<file path="src/rtl/csa_word_sequencer.sv">
// Byte-serial word adder: one shared 8-bit conditional-sum adder, LSB byte first.
// Optional subtract support is compiled in with `define CSA_SEQ_SUB_EN.

module conditional_sum_adder (
    input  logic [7:0] x,
    input  logic [7:0] y,
    input  logic       c0,
    output logic [7:0] Sum,
    output logic       c8
);
    genvar gi, gj;

    // Each level doubles the group size; s0/k0 assume carry-in 0, s1/k1 assume carry-in 1.
    generate
        for (gi = 0; gi < 4; gi++) begin : lvl
            localparam int G  = 1 << gi;
            localparam int NG = 8 >> gi;
            logic [7:0]    s0;
            logic [7:0]    s1;
            logic [NG-1:0] k0;
            logic [NG-1:0] k1;

            if (gi == 0) begin : base
                assign s0 = x ^ y;
                assign s1 = ~(x ^ y);
                assign k0 = x & y;
                assign k1 = x | y;
            end else begin : merge
                for (gj = 0; gj < NG; gj++) begin : grp
                    localparam int H  = G / 2;
                    localparam int LO = gj * G;
                    localparam int HI = gj * G + H;

                    assign s0[LO +: H] = lvl[gi-1].s0[LO +: H];
                    assign s1[LO +: H] = lvl[gi-1].s1[LO +: H];
                    assign s0[HI +: H] = lvl[gi-1].k0[2*gj] ? lvl[gi-1].s1[HI +: H]
                                                            : lvl[gi-1].s0[HI +: H];
                    assign s1[HI +: H] = lvl[gi-1].k1[2*gj] ? lvl[gi-1].s1[HI +: H]
                                                            : lvl[gi-1].s0[HI +: H];
                    assign k0[gj] = lvl[gi-1].k0[2*gj] ? lvl[gi-1].k1[2*gj+1]
                                                       : lvl[gi-1].k0[2*gj+1];
                    assign k1[gj] = lvl[gi-1].k1[2*gj] ? lvl[gi-1].k1[2*gj+1]
                                                       : lvl[gi-1].k0[2*gj+1];
                end
            end
        end
    endgenerate

    assign Sum = c0 ? lvl[3].s1    : lvl[3].s0;
    assign c8  = c0 ? lvl[3].k1[0] : lvl[3].k0[0];
endmodule

module csa_word_sequencer #(
    parameter int NBYTES = 4
) (
    input  logic                  clk,
    input  logic                  rst,
    input  logic                  start,
    input  logic [8*NBYTES-1:0]   a,
    input  logic [8*NBYTES-1:0]   b,
    input  logic                  cin,
`ifdef CSA_SEQ_SUB_EN
    input  logic                  sub,
`endif
    output logic                  busy,
    output logic                  done,
    output logic [8*NBYTES-1:0]   sum,
    output logic                  cout
);
    localparam int W  = 8 * NBYTES;
    localparam int IW = (NBYTES > 1) ? $clog2(NBYTES) : 1;
    localparam logic [IW-1:0] LAST_IDX = IW'(NBYTES - 1);

    typedef enum logic [1:0] {
        IDLE = 2'd0,
        RUN  = 2'd1,
        DONE = 2'd2
    } state_t;

    state_t         state_q, state_d;
    logic [IW-1:0]  idx_q, idx_d;
    logic           carry_q, carry_d;
    logic [W-1:0]   a_q, a_d;
    logic [W-1:0]   b_q, b_d;
    logic [W-1:0]   res_q, res_d;
    logic [W-1:0]   sum_q, sum_d;
    logic           cout_q, cout_d;

    logic [7:0]     x_byte;
    logic [7:0]     y_byte;
    logic [7:0]     add_sum;
    logic           add_c8;
    logic           start_carry;

`ifdef CSA_SEQ_SUB_EN
    logic           sub_q, sub_d;

    // Subtraction is A + ~B + 1; the caller's cin is irrelevant then.
    assign y_byte      = b_q[{idx_q, 3'b000} +: 8] ^ {8{sub_q}};
    assign start_carry = sub ? 1'b1 : cin;
`else
    assign y_byte      = b_q[{idx_q, 3'b000} +: 8];
    assign start_carry = cin;
`endif

    assign x_byte = a_q[{idx_q, 3'b000} +: 8];

    conditional_sum_adder u_adder (
        .x   (x_byte),
        .y   (y_byte),
        .c0  (carry_q),
        .Sum (add_sum),
        .c8  (add_c8)
    );

    always_comb begin
        state_d = state_q;
        idx_d   = idx_q;
        carry_d = carry_q;
        a_d     = a_q;
        b_d     = b_q;
        res_d   = res_q;
        sum_d   = sum_q;
        cout_d  = cout_q;
`ifdef CSA_SEQ_SUB_EN
        sub_d   = sub_q;
`endif

        case (state_q)
            IDLE, DONE: begin
                if (start) begin
                    a_d     = a;
                    b_d     = b;
                    carry_d = start_carry;
                    idx_d   = '0;
`ifdef CSA_SEQ_SUB_EN
                    sub_d   = sub;
`endif
                    state_d = RUN;
                end else if (state_q == DONE) begin
                    state_d = IDLE;
                end
            end

            RUN: begin
                res_d[{idx_q, 3'b000} +: 8] = add_sum;
                carry_d = add_c8;
                if (idx_q == LAST_IDX) begin
                    // Publish includes the byte being written on this same edge.
                    sum_d   = res_d;
                    cout_d  = add_c8;
                    idx_d   = '0;
                    state_d = DONE;
                end else begin
                    idx_d = idx_q + IW'(1);
                end
            end

            default: begin
                state_d = IDLE;
            end
        endcase
    end

    always_ff @(posedge clk) begin
        if (rst) begin
            state_q <= IDLE;
            idx_q   <= '0;
            carry_q <= 1'b0;
            a_q     <= '0;
            b_q     <= '0;
            res_q   <= '0;
            sum_q   <= '0;
            cout_q  <= 1'b0;
`ifdef CSA_SEQ_SUB_EN
            sub_q   <= 1'b0;
`endif
        end else begin
            state_q <= state_d;
            idx_q   <= idx_d;
            carry_q <= carry_d;
            a_q     <= a_d;
            b_q     <= b_d;
            res_q   <= res_d;
            sum_q   <= sum_d;
            cout_q  <= cout_d;
`ifdef CSA_SEQ_SUB_EN
            sub_q   <= sub_d;
`endif
        end
    end

    assign busy = (state_q == RUN);
    assign done = (state_q == DONE);
    assign sum  = sum_q;
    assign cout = cout_q;
endmodule

</file>
<file path="config.mk">
export PLATFORM = asap7
export DESIGN_NAME = csa_word_sequencer
export DESIGN_NICKNAME = d
export VERILOG_FILES = /design/src/rtl/csa_word_sequencer.sv
export SDC_FILE = /design/constraint.sdc
export NUM_CORES = 1
export LEC_CHECK = 0
export CAP_MARGIN = 20
export CORE_MARGIN = 1
export CORE_UTILIZATION = 25
export CORNER = WC
export DETAILED_ROUTE_END_ITERATION = 12
export DONT_BUFFER_PORTS = 1
export GPL_TIMING_DRIVEN = 1
export PLACE_DENSITY = 0.44
export SLEW_MARGIN = 5
export SYNTH_ARGS = -nofsm -noshare
export SYNTH_HDL_FRONTEND = slang
export SYNTH_SLANG_ARGS = --single-unit
</file>
<file path="constraint.sdc">
# times in ps, capacitances in fF
create_clock -name clk -period 1660 [get_ports clk]
set_input_delay 249 -clock clk [delete_from_list [all_inputs] [get_ports clk]]
set_output_delay 249 -clock clk [all_outputs]
set_load 2 [all_outputs]
</file>
; After elaboration in Yosys (flattened, before gate mapping)
; Cells that the tools add are included.
[word_totals]
ff_bits = 134
in_bits = 68
out_inout_bits = 35
elab_cells = 71
[op_classes]
n_addsub = 2
eq_ne = 6
shifts = 4
n_mux = 40
n_bitwise = 4
reduce_logical = 7
[op_table]
columns = op, count
row1 = variable part select 32 x 6 -> 8 bit, 2
row2 = bitwise mux 32 bit, 1
row3 = "variable shift 8 x 7 -> 32 bit, first input constant", 1
row4 = variable part select 8 x 7 -> 32 bit, 1
row5 = 2-to-1 mux 1 bit, 24
row6 = 2-to-1 mux 2 bit, 9
row7 = AND 8 bit, 1
row8 = 2-to-1 mux 4 bit, 2
row9 = 2-to-1 mux 8 bit, 1
row10 = inverter 8 bit, 1
row11 = bitwise OR 8 bit, 1
row12 = one-hot mux 2 bit (2 select lines), 2
row13 = AND reduction 2 bit, 4
row14 = bitwise XOR 8 bit, 1
row15 = negator 5 -> 7 bit, 1
row16 = "== test 2 bit, second input constant", 2
row17 = "inequality test 3 bit, second input constant", 1
row18 = "adder 2 x 1 -> 2 bit, second input constant", 1
row19 = "== test 2 x 1 -> 1 bit, second input constant", 1
row20 = zero test 2 bit, 1
row21 = "inequality test 2 x 1 -> 1 bit, second input constant", 1
row22 = "inequality test 2 bit, second input constant", 1
row23 = one-hot mux 1 bit (2 select lines), 1
row24 = nonzero test 2 bit, 1
row25 = OR reduction 2 bit, 1

; Logic depth before layout (Yosys ltp)
; Gate-level depths: netlist (run 1).
[logic_depth]
word_depth = 9
depth_mapped = 13
depth_no_buf = 8

; Cells and area by module
; Synthesis (run 1) repeated with hierarchy kept, for this count alone.
[unflattened]
cells_unflattened = 795
area_unflattened_um2 = 101.725
[modules_own_cells]
columns = module, instances, cells_per_inst, area_each_um2, seq_area_each_um2
row1 = csa_word_sequencer, 1, 736, 94.187, 36.742
row2 = conditional_sum_adder, 1, 59, 7.538, 0.000

; Worst setup path before layout (run 1)
; OpenSTA, ideal clock, no wires.
[synth_path]
path_kind = register -> register
start = register idx_q[0]
end = register res_q[15]
setup_ps = 7.9
arrival_ps = 588.2
required_ps = 1652.1
path_slack_ps = 1063.9
stages_incl_launch_ff = 12
path_buffers = 4
period_less_slack_ps = 596.1
path_cell_list = DFFHQNx1 BUFx12f BUFx12f BUFx12f OA211x2 OR4x1 MAJx2 OA211x2 OR4x1 OA21x2 OA211x2 BUFx6f
[synth_between]
elab_chain_cells = 9
elab_cells_between_ends = 33
classes_between = add/sub (1) / shift (4) / mux (24) / bitwise (4)
[synth_lines]
columns = element, line
row1 = start: declaration, 81  ; logic [IW-1:0] idx_q, idx_d;
row2 = start signal: assignment, 180  ; idx_q <= idx_d;
row3 = "variable part select 32 x 6 -> 8 bit, on equally long branches", "106, 102"
row4 = bitwise XOR 8 bit, "24, 25"
row5 = inverter 8 bit, 25  ; assign s1 = ~(x ^ y);
row6 = "2-to-1 mux 1 bit, on equally long branches", "36, 38"
row7 = "2-to-1 mux 2 bit, on equally long branches", "36, 38"
row8 = "2-to-1 mux 4 bit, on equally long branches", "36, 38"
row9 = 2-to-1 mux 8 bit, 49  ; assign Sum = c0 ? lvl[3].s1 : lvl[3].s0;
row10 = variable part select 8 x 7 -> 32 bit, 146  ; res_d[{idx_q, 3'b000} +: 8] = add_sum;
row11 = bitwise mux 32 bit (*), 146
row12 = end signal: assignment, 184  ; res_q <= res_d;
row13 = end: declaration, 85  ; logic [W-1:0] res_q, res_d;
; Mark *: on every way between the ends. The rest lies on a longest branch, timed or not.
; A chain may end at the register's enable or synchronous reset.

; Final worst setup path (run 1)
[layout_path]
start = register idx_q[0]
end = register sum_q[27] (netlist: sum[27])
[layout_between]
elab_chain_cells = 9
elab_cells_between_ends = 35
classes_between = add/sub (1) / eq/ne (1) / shift (4) / mux (24) / bitwise (4) / reduce/logical (1)
[layout_lines]
columns = element, line
row1 = "variable part select 32 x 6 -> 8 bit, on equally long branches", "106, 102"
row2 = bitwise XOR 8 bit, "24, 25"
row3 = inverter 8 bit, 25
row4 = "2-to-1 mux 1 bit, on equally long branches", "36, 38"
row5 = "2-to-1 mux 2 bit, on equally long branches", "36, 38"
row6 = "2-to-1 mux 4 bit, on equally long branches", "36, 38"
row7 = 2-to-1 mux 8 bit, 49
row8 = variable part select 8 x 7 -> 32 bit, 146
row9 = bitwise mux 32 bit, 146
row10 = end signal: assignment, 185  ; sum_q <= sum_d;
row11 = end: declaration, 86  ; logic [W-1:0] sum_q, sum_d;
; Several ways; a longest one is shown, not always the timed one.

==> results.sh, run 1 <==
export IMPL_internal_power_w=0.000140
export IMPL_fin_skew_ps=10.5
export IMPL_clockBufferDepth=2
export IMPL_setup_viol=0
export IMPL_dr_first_iter_drc_count=164
export IMPL_report_final_hold_viol_count=0
export IMPL_synth_seq_cells=126
export IMPL_io_buffers=0
export IMPL_postRouteWirelength_microns=2170
export IMPL_hp_class="flop to flop"
export IMPL_wl_per_cell_microns=2.63
export IMPL_cts_sinks=126
export IMPL_fin_total_pwr_w=0.000191
export IMPL_dieWidth_microns=22.2
export IMPL_cap_violations=0
export IMPL_synth_warnings=1
export IMPL_postLayoutCellArea_sq_um=98.3
export IMPL_fin_util=0.244
export IMPL_postCtsResizedCells=0
export IMPL_rows=74
export IMPL_syn_inst=807
export IMPL_required_ps=1760
export IMPL_synth_compound_area_frac=0.264
export IMPL_dpl_hpwl_microns=1600
export IMPL_min_period_ps=813
export IMPL_ir_worst_vdd_v=0.000713
export IMPL_worstPathArrival_ps=912
export IMPL_crit_chain="BUFx2 > INVx4 > AND3x1 > AND2x2 > BUFx2 > OA21x2 > OA21x2"
export IMPL_first_global_vias=5101
export IMPL_core_sq_um=402
export IMPL_hold_buffers=0
export IMPL_outcome="completed"
export IMPL_drc=0
export IMPL_io_pins=103
export IMPL_ctsHtreeMaxLevel=4
export IMPL_drtPass1Iterations=4
export IMPL_slew_limit_headroom=0.167
export IMPL_tritoncts="built"
export IMPL_maxSlewViolCount=0
export IMPL_overflow=0
export IMPL_dieArea_sq_um=492
export IMPL_seq_power_share=0.421
export IMPL_rsz0062_at_grt="no"
export IMPL_cp_start_kind="flop"
export IMPL_die_y_microns=22.2
export IMPL_synth_area_sq_um=102
export IMPL_worst_path_largest_cell_delay_ps=157
export IMPL_n_antenna_cell=0
export IMPL_grt_pass1_wl_microns=3150
export IMPL_place_area_sq_um=93.3
export IMPL_synthTopCellsByArea="DFFHQNx1 (36%), OA211x2 (15%), NAND2x1 (11%)"
export IMPL_ant_nets=0
export IMPL_synth_comb_area_leader="compound AO/OA/AOI/OAI gates"
export IMPL_p_clk_frac=0.388
export IMPL_place_congestion=0.522
export IMPL_area_growth_pct=-3.46
export IMPL_power_switching_w=0.0000502
export IMPL_worstSkewPairLatency_ps=127
export IMPL_pwr_share_comb=0.191
export IMPL_crit_path_end_kind="flop"
export IMPL_fin_tns_setup_ps=0
export IMPL_gr_usage_all_layers=0.0538
export IMPL_synth_top_area_share=0.361
export IMPL_synth_seq_area_share=0.361
export IMPL_synth_largest_area_cell="DFFHQNx1"
export IMPL_synth_cell_type_count=36
export IMPL_synthAdderAreaFrac=0.0110
export IMPL_worst_setup_path_type="flop to flop"
export IMPL_tightest_slew_ps=266
export IMPL_whs_ps=77.8
export IMPL_post_route_period_util=0.490
export IMPL_drive_gt1_frac=0.370
export IMPL_syn_avg_cell_area_sq_um=0.126
export IMPL_power_leakage_nw=1150
export IMPL_num_vias=5843
export IMPL_grt_max_degree=82
export IMPL_start_util=0.253
export IMPL_cpMaxStageDelayCell="DFFHQNx3"
export IMPL_cts_root_buf="BUFx4"
export IMPL_crit_fanout=35
export IMPL_via_per_inst=7.10
export IMPL_clock_fmax_mhz=1230
export IMPL_postCtsSetupRepairBufs=0
export IMPL_clkTransAtPathRegs_ps=22
export IMPL_finish_net_count=733
export IMPL_swShare=0.263
export IMPL_yosys_area_share_simple=0.185
export IMPL_power_density_nw_per_um2=1940
export IMPL_synth_xor_area_share=0.0205
export IMPL_syn_nets=876
export IMPL_cts_buffers=17
[cell type report]
class	count	area (sq um)
fill	1729	304
multi-input combinational	452	49.0
timing repair buffer	5	0.408
clock inverter	3	0.219
tap	148	4.32
clock buffer	27	4.80
sequential	126	36.8
inverter	62	2.81
[metrics by stage]
step | worst slack, ps | instances
2_1_floorplan | 1064 | 807
3_3_place_gp | 847 | 793
3_5_place_dp | 841 | 793
4_1_cts | 842 | 823
5_1_grt | 809 | 823
6_report | 847 | 823
[final timing paths]
path	depth (start not counted)	start	end	slack, ps
max	7	idx_q[0]	sum[27]	847
min	1	sum[22]	sum[22]	78
max reg2reg	7	idx_q[0]	sum[27]	847
min reg2reg	1	sum[22]	sum[22]	78
[power groups by stage]
stage	Sequential, W	Clock [W]	Combinational [W]
after global placement	0.0000827	0	0.0000366
final	0.0000804	0.0000742	0.0000364
after floorplan	0.0000817	0	0.0000386
after global routing	0.0000806	0.0000781	0.0000388
after detailed placement	0.0000826	0	0.0000367
after CTS	0.0000804	0.0000753	0.0000369
[worst max-delay path, delay by kind of cell (launching register included)]
family          cells  cell delay, ps
flops               1             157
simple gates        2             174
buf+inv             3             333
compound gates      2              99
[registers in the layout, summed over array words and instances (netlist names)]
name and cells:
a_q 32, b_q 32, sum 32, res_q 24, idx_q 2, state_q 2
carry_q 1, cout 1
[cell usage in the layout, fill, tap and decap left out, drive strengths merged, types with 9 or more instances in the layout]
| cell | n |
|---|---|
| OA211 | 131 |
| XNOR2 | 9 |
| DFFHQN | 126 |
| AOI211 | 9 |
| AO211 | 10 |
| OA21 | 14 |
| OR3 | 12 |
| OAI21 | 14 |
| INV | 65 |
| BUF | 32 |
| AOI21 | 11 |
| OR2 | 17 |
| AO21 | 21 |
| NAND2 | 131 |
| AND2 | 15 |
| AND3 | 13 |
[cells in the mapped netlist, drive strengths merged]
| master | instances |
|---|---|
| AND2 | 15 |
| AND3 | 13 |
| AND4 | 7 |
| AND5 | 1 |
| AO21 | 21 |
| AO211 | 10 |
| AO22 | 1 |
| AO221 | 1 |
| AOI21 | 11 |
| AOI211 | 9 |
| AOI22 | 1 |
| AOI221 | 3 |
| BUF | 167 |
| DFFHQN | 126 |
| FA | 1 |
| INV | 62 |
| MAJ | 7 |
| NAND2 | 131 |
| NOR2 | 8 |
| NOR3 | 1 |
| OA21 | 14 |
| OA211 | 131 |
| OA22 | 2 |
| OA31 | 1 |
| OAI21 | 14 |
| OR2 | 17 |
| OR3 | 12 |
| OR4 | 7 |
| XNOR2 | 9 |
| XOR2 | 4 |
[logic make-up after synthesis]
| kind of cell | Yosys count |
|---|---|
| compound gates | 219 |
| xor+xnor | 13 |
| fa+ha+maj | 8 |
| flops | 126 |
| buf+inv | 229 |
| simple gates | 212 |
[layer usage]
metal  wire length, microns  vias up  track usage
M7                        0        -            0
M6                        0        0            0
M5                      118        0       0.0238
M4                      196       71       0.0275
M3                      899      242       0.0871
M2                      953     3171        0.129
M1                        -     2359            -
Note: power is estimated with default switching activity, not from simulation.
==> run 2: changes to the inputs <==
--- a/config.mk
+++ b/config.mk
@@ -5,6 +5,7 @@
 export SDC_FILE = /design/constraint.sdc
 export NUM_CORES = 1
 export LEC_CHECK = 0
+export ABC_AREA = 1
 export CAP_MARGIN = 20
 export CORE_MARGIN = 1
 export CORE_UTILIZATION = 25
==> constraint.sdc (replaced) <==
# times in ps, capacitances in fF
create_clock -name clk -period 790 [get_ports clk]
set_input_delay 118.5 -clock clk [delete_from_list [all_inputs] [get_ports clk]]
set_output_delay 118.5 -clock clk [all_outputs]
set_load 2 [all_outputs]
==> results.sh, run 2 <==
export IMPL_overflow=0
export IMPL_dpl_hpwl_microns=1830
export IMPL_pwr_share_comb=0.233
export IMPL_die_y_microns=23.1
export IMPL_drive_gt1_frac=0.265
export IMPL_wl_m4_microns=197
export IMPL_cts_sinks=126
export IMPL_report_final_hold_viol_count=0
export IMPL_worstSkewPairLatency_ps=129
export IMPL_cts_buffers=17
export IMPL_synth_largest_area_cell="DFFHQNx1"
export IMPL_setup_viol=0
export IMPL_num_vias=7075
export IMPL_io_buffers=0
export IMPL_ir_worst_vdd_v=0.00139
export IMPL_dieArea_sq_um=533
export IMPL_syn_avg_cell_area_sq_um=0.119
export IMPL_hold_buffers=29
export IMPL_rows=77
export IMPL_cpMaxStageDelayCell="DFFHQNx3"
export IMPL_area_growth_pct=3.54
export IMPL_grt_pass1_wl_microns=3920
export IMPL_crit_chain="BUFx5 > NOR2x2 > INVx1 > AOI21x1 > NOR2x2 > NAND2x2 > OAI21x1 > NOR2x1 > OAI21x1 > AO21x1 > NAND2x1 > AOI21x1 > AOI21x1"
export IMPL_clockBufferDepth=2
export IMPL_internal_power_w=0.000303
export IMPL_ant_nets=0
export IMPL_clock_fmax_mhz=1490
export IMPL_wl_per_cell_microns=2.48
export IMPL_dr_first_iter_drc_count=141
export IMPL_fillers=1999
export IMPL_hp_class="input port to flop"
export IMPL_cp_start_kind="flop"
export IMPL_synth_warnings=1
export IMPL_synthTopCellsByArea="DFFHQNx1 (33%), NOR2x1 (10%), AOI21x1 (9.8%)"
export IMPL_cap_violations=0
export IMPL_syn_inst=931
export IMPL_crit_buf_inv=2
export IMPL_fin_total_pwr_w=0.000438
export IMPL_tightest_slew_ps=231
export IMPL_postRouteWirelength_microns=2600
export IMPL_synth_cell_type_count=24
export IMPL_dieWidth_microns=23.1
export IMPL_worstPathArrival_ps=769
export IMPL_core_sq_um=438
export IMPL_drc=0
export IMPL_worst_path_largest_cell_delay_ps=159
export IMPL_p_clk_frac=0.378
export IMPL_clkTransAtPathRegs_ps=23
export IMPL_required_ps=889
export IMPL_ctsHtreeMaxLevel=4
export IMPL_final_common_cell="NOR2x1"
export IMPL_swShare=0.304
export IMPL_synth_area_sq_um=111
export IMPL_slew_limit_headroom=0.277
export IMPL_io_pins=103
export IMPL_synth_seq_area_share=0.330
export IMPL_worst_setup_path_type="flop to flop"
export IMPL_crit_path_end_kind="flop"
export IMPL_power_switching_w=0.000133
export IMPL_postCtsSetupRepairBufs=0
export IMPL_outcome="completed"
export IMPL_fin_skew_ps=9.12
export IMPL_finish_net_count=951
export IMPL_maxSlewViolCount=0
export IMPL_cts_root_buf="BUFx4"
export IMPL_power_leakage_nw=1350
export IMPL_min_period_ps=671
export IMPL_rsz0062_at_grt="no"
export IMPL_critical_path_top_delay_family="compound AO/OA/AOI/OAI gates"
export IMPL_place_congestion=0.541
export IMPL_power_density_nw_per_um2=3800
export IMPL_seq_power_share=0.389
export IMPL_tritoncts="built"
export IMPL_syn_nets=1000
export IMPL_yosysMostFrequentCell="NOR2x1"
export IMPL_via_per_inst=6.74
export IMPL_fin_tns_setup_ps=0
export IMPL_drtPass1Iterations=4
export IMPL_synth_top_area_share=0.330
export IMPL_wl_m2_microns=1140
export IMPL_synth_seq_cells=126
export IMPL_layout_common_cells="NOR2x1 (129), DFFHQNx1 (124), NAND2x1 (102)"
export IMPL_route_m3_wl_microns=1160
export IMPL_cpMostUsedCell="AOI21x1"
export IMPL_first_global_vias=6676
export IMPL_ys_flop_type="DFFHQNx1"
export IMPL_post_route_period_util=0.849
export IMPL_crit_fanout=22
export IMPL_gr_usage_all_layers=0.0608
export IMPL_start_util=0.254
export IMPL_grt_max_degree=47
export IMPL_synth_common_cells="NOR2x1 (129), DFFHQNx1 (126), NAND2x1 (102)"
export IMPL_postCtsResizedCells=0
export IMPL_async_flop_share=0
export IMPL_n_antenna_cell=0
-- run 2: path summary, 6_finish.rpt --
kind,from,slack (ps),end,cells after the start
hold / removal,a[12],14,a_q[12],1
setup reg to reg,idx_q[0],119,res_q[13],13
hold reg to reg,a_q[27],82,a_q[27],1
setup / recovery,idx_q[0],119,res_q[13],13
-- run 2: metrics by stage --
stage	cells	util	hold WS, ps	instance area [sq um]	worst slack [ps]
2_1_floorplan	931	-	79.0	111	271
3_3_place_gp	988	0.246	82.3	108	129
3_5_place_dp	988	0.246	81.8	108	123
4_1_cts	1049	0.263	7.60	115	116
5_1_grt	1049	0.263	0.432	115	86.8
6_report	1049	0.263	13.7	115	119
-- run 2: cell type report --
cell class | instances | area, sq um | share of cell area
Multi-Input combinational cell | 596 | 60.7 | 0.527
Sequential cell | 126 | 36.8 | 0.320
Clock buffer | 25 | 4.84 | 0.0420
Inverter | 100 | 4.58 | 0.0398
Tap cell | 154 | 4.49 | 0.0390
Timing Repair Buffer | 41 | 3.24 | 0.0281
Clock inverter | 7 | 0.539 | 0.00468
-- run 2: worst register-to-register path, stage delays in order, from the launching register on --
cell	delay (ps)
DFFHQNx3	159
BUFx5	90
NOR2x2	30
INVx1	18
AOI21x1	26
NOR2x2	37
NAND2x2	33
OAI21x1	39
NOR2x1	26
OAI21x1	32
AO21x1	48
NAND2x1	45
AOI21x1	35
AOI21x1	25
-- run 2: cells by family after synthesis --
kind of cell             share of synthesized area
AO/OA/AOI/OAI                                0.313
AND/OR/NAND/NOR                              0.219
buffers and inverters                        0.124
flip-flops                                   0.330
XOR/XNOR                                    0.0115
adder cells (fa/ha/maj)                    0.00184
-- run 2: metal layers --
metal,global-route usage,share of wire,vias up
M1,-,-,2871
M2,0.139,0.44,3895
M3,0.111,0.45,247
M4,0.0280,0.076,62
M5,0.0213,0.040,0
M6,0,0,0
M7,0,0,-
-- run 2: power by group through the flow --
stage / registers, W / logic, W / clock network (W)
global placement: 0.000175 / 0.000100 / 0
CTS: 0.000171 / 0.000104 / 0.000168
detailed placement: 0.000175 / 0.000100 / 0
floorplan: 0.000173 / 0.0000990 / 0
global route: 0.000171 / 0.000109 / 0.000174
finish: 0.000170 / 0.000102 / 0.000165
==> run 3: changes to the inputs <==
--- a/config.mk
+++ b/config.mk
@@ -5,7 +5,7 @@
 export SDC_FILE = /design/constraint.sdc
 export NUM_CORES = 1
 export LEC_CHECK = 0
-export ABC_AREA = 1
+export ABC_AREA = 0
 export CAP_MARGIN = 20
 export CORE_MARGIN = 1
 export CORE_UTILIZATION = 25
==> constraint.sdc (replaced) <==
# times in ps, capacitances in fF
create_clock -name clk -period 685 [get_ports clk]
set_input_delay 102.75 -clock clk [delete_from_list [all_inputs] [get_ports clk]]
set_output_delay 102.75 -clock clk [all_outputs]
set_load 2 [all_outputs]
==> results.sh, run 3 (same netlist as run 1, synthesis figures left out) <==
export IMPL_via_per_inst=6.99
export IMPL_cpMostUsedCell="OA211x2"
export IMPL_swShare=0.281
export IMPL_place_congestion=0.527
export IMPL_setup_viol=0
export IMPL_multi_input_area_sq_um=49.0
export IMPL_power_switching_w=0.000132
export IMPL_fin_total_pwr_w=0.000471
export IMPL_report_final_hold_viol_count=0
export IMPL_core_sq_um=402
export IMPL_worst_setup_path_type="flop to flop"
export IMPL_route_m3_wl_microns=998
export IMPL_cts_root_buf="BUFx4"
export IMPL_maxSlewViolCount=0
export IMPL_layout_common_cells="NAND2x1 (131), OA211x2 (131), DFFHQNx1 (124)"
export IMPL_cts_sinks=126
export IMPL_dieArea_sq_um=492
export IMPL_min_period_ps=638
export IMPL_post_route_period_util=0.932
export IMPL_clkTransAtPathRegs_ps=23
export IMPL_p_clk_frac=0.388
export IMPL_cpMaxStageDelayCell="DFFHQNx3"
export IMPL_power_density_nw_per_um2=4500
export IMPL_drc=0
export IMPL_cp_start_kind="flop"
export IMPL_wl_m4_microns=138
export IMPL_start_util=0.253
export IMPL_pwr_share_comb=0.201
export IMPL_postCtsResizedCells=0
export IMPL_slew_limit_headroom=0.227
export IMPL_crit_fanout=24
export IMPL_rows=74
export IMPL_hold_path_depth=2
export IMPL_area_growth_pct=2.85
export IMPL_crit_cells=10
export IMPL_internal_power_w=0.000337
export IMPL_cap_violations=0
export IMPL_fillers=1790
export IMPL_fin_util=0.260
export IMPL_clockBufferDepth=2
export IMPL_ir_worst_vdd_v=0.00126
export IMPL_tightest_slew_ps=247
export IMPL_ant_nets=0
export IMPL_fin_skew_ps=8.97
export IMPL_grt_pass1_wl_microns=3300
export IMPL_dieWidth_microns=22.2
export IMPL_outcome="completed"
export IMPL_die_y_microns=22.2
export IMPL_gr_usage_all_layers=0.0556
export IMPL_clock_fmax_mhz=1570
export IMPL_power_leakage_nw=1240
export IMPL_required_ps=797
export IMPL_tritoncts="built"
export IMPL_critical_path_top_delay_family="compound AO/OA/AOI/OAI gates"
export IMPL_hold_start="rst"
export IMPL_seq_power_share=0.411
export IMPL_worst_r2r_path_depth=10
export IMPL_drtPass1Iterations=3
export IMPL_postRouteWirelength_microns=2240
export IMPL_reg2reg_from="idx_q[0]"
export IMPL_dpl_hpwl_microns=1680
export IMPL_crit_buf_inv=2
export IMPL_worstPathArrival_ps=751
export IMPL_ctsHtreeMaxLevel=4
export IMPL_dr_first_iter_drc_count=139
export IMPL_seqCellArea_sq_um=36.8
export IMPL_grt_max_degree=72
export IMPL_wl_m2_microns=1030
export IMPL_hp_class="input port to flop"
export IMPL_crit_chain="BUFx6f > BUFx2 > NAND2x1 > OA211x2 > OR4x1 > MAJx2 > OA211x2 > OR4x1 > OA21x2 > OA211x2"
export IMPL_n_antenna_cell=0
export IMPL_worstSetupStartpoint="idx_q[0]"
export IMPL_worstSkewPairLatency_ps=125
export IMPL_worst_path_largest_cell_delay_ps=94
export IMPL_io_pins=103
export IMPL_fin_tns_setup_ps=0
export IMPL_cts_buffers=17
export IMPL_overflow=0
export IMPL_drive_gt1_frac=0.439
export IMPL_io_buffers=0
export IMPL_first_global_vias=5716
export IMPL_finish_net_count=813
export IMPL_crit_path_end_kind="flop"
export IMPL_rsz0062_at_grt="no"
export IMPL_wl_per_cell_microns=2.48
export IMPL_num_vias=6330
## run 3: cell types whose count changed in the layout (fill, tap and decap cells not counted), sizes merged, moves of 12 or more
cell | previous run | this run
AO21 | 59 | 21
AOI21 | 93 | 11
BUF | 66 | 107
INV | 107 | 71
NAND2 | 115 | 131
NOR2 | 135 | 8
OA21 | 68 | 14
OA211 | 48 | 131
OAI21 | 50 | 14
OR2 | 0 | 17
OR3 | 0 | 12
## run 3: final timing paths
path,slack [ps],end
setup / recovery,47,res_q[15]
hold / removal,21,idx_q[1]
setup reg to reg,47,res_q[15]
hold reg to reg,80,sum[14]
## run 3: routing by layer
| metal | GRT usage | share of wire | vias up |
|---|---|---|---|
| M3 | 0.0994 | 0.44 | 235 |
| M6 | 0 | 0 | 0 |
| M7 | 0 | 0 | - |
| M2 | 0.137 | 0.46 | 3505 |
| M4 | 0.0208 | 0.061 | 69 |
| M5 | 0.0164 | 0.035 | 0 |
| M1 | - | - | 2521 |
## run 3: stage by stage
step / hold WS [ps] / instances / setup WS (ps) / area [sq um]
final: 21.0 / 905 / 46.7 / 105
after global placement: 79.9 / 808 / 60.5 / 94.6
after CTS: 18.4 / 905 / 46.2 / 105
after global routing: 15.8 / 905 / 26.0 / 105
after detailed placement: 79.5 / 808 / 57.2 / 94.6
after floorplan: 75.6 / 807 / 88.9 / 102
## run 3: final cells by class
class / count / share of cell area
well taps: 148 / 0.0412
clock inverters: 10 / 0.0106
repair buffers: 85 / 0.0618
multi-input cells: 452 / 0.468
clock buffers: 22 / 0.0408
inverters: 62 / 0.0269
flip-flops and latches: 126 / 0.351
## run 3: power by group through the flow
stage	sequential (W)	clock [W]	combinational, W
global placement	0.000199	0	0.0000899
global route	0.000194	0.000192	0.000101
detailed placement	0.000199	0	0.0000900
finish	0.000193	0.000183	0.0000948
floorplan	0.000197	0	0.0000920
CTS	0.000194	0.000186	0.0000959
## run 3: repair_timing
| item | 4_1_cts | 5_1_grt |
|---|---|---|
| hold buffers | 65 | 0 |
| hold endpoints to repair | 71 | 0 |
| setup buffers | 0 | 0 |
## run 3: worst reg2reg max path: stages (launching register included)
cell and delay [ps]:
DFFHQNx3 94, BUFx6f 46, BUFx2 65, NAND2x1 17
OA211x2 64, OR4x1 81, MAJx2 64, OA211x2 51
OR4x1 58, OA21x2 35, OA211x2 51
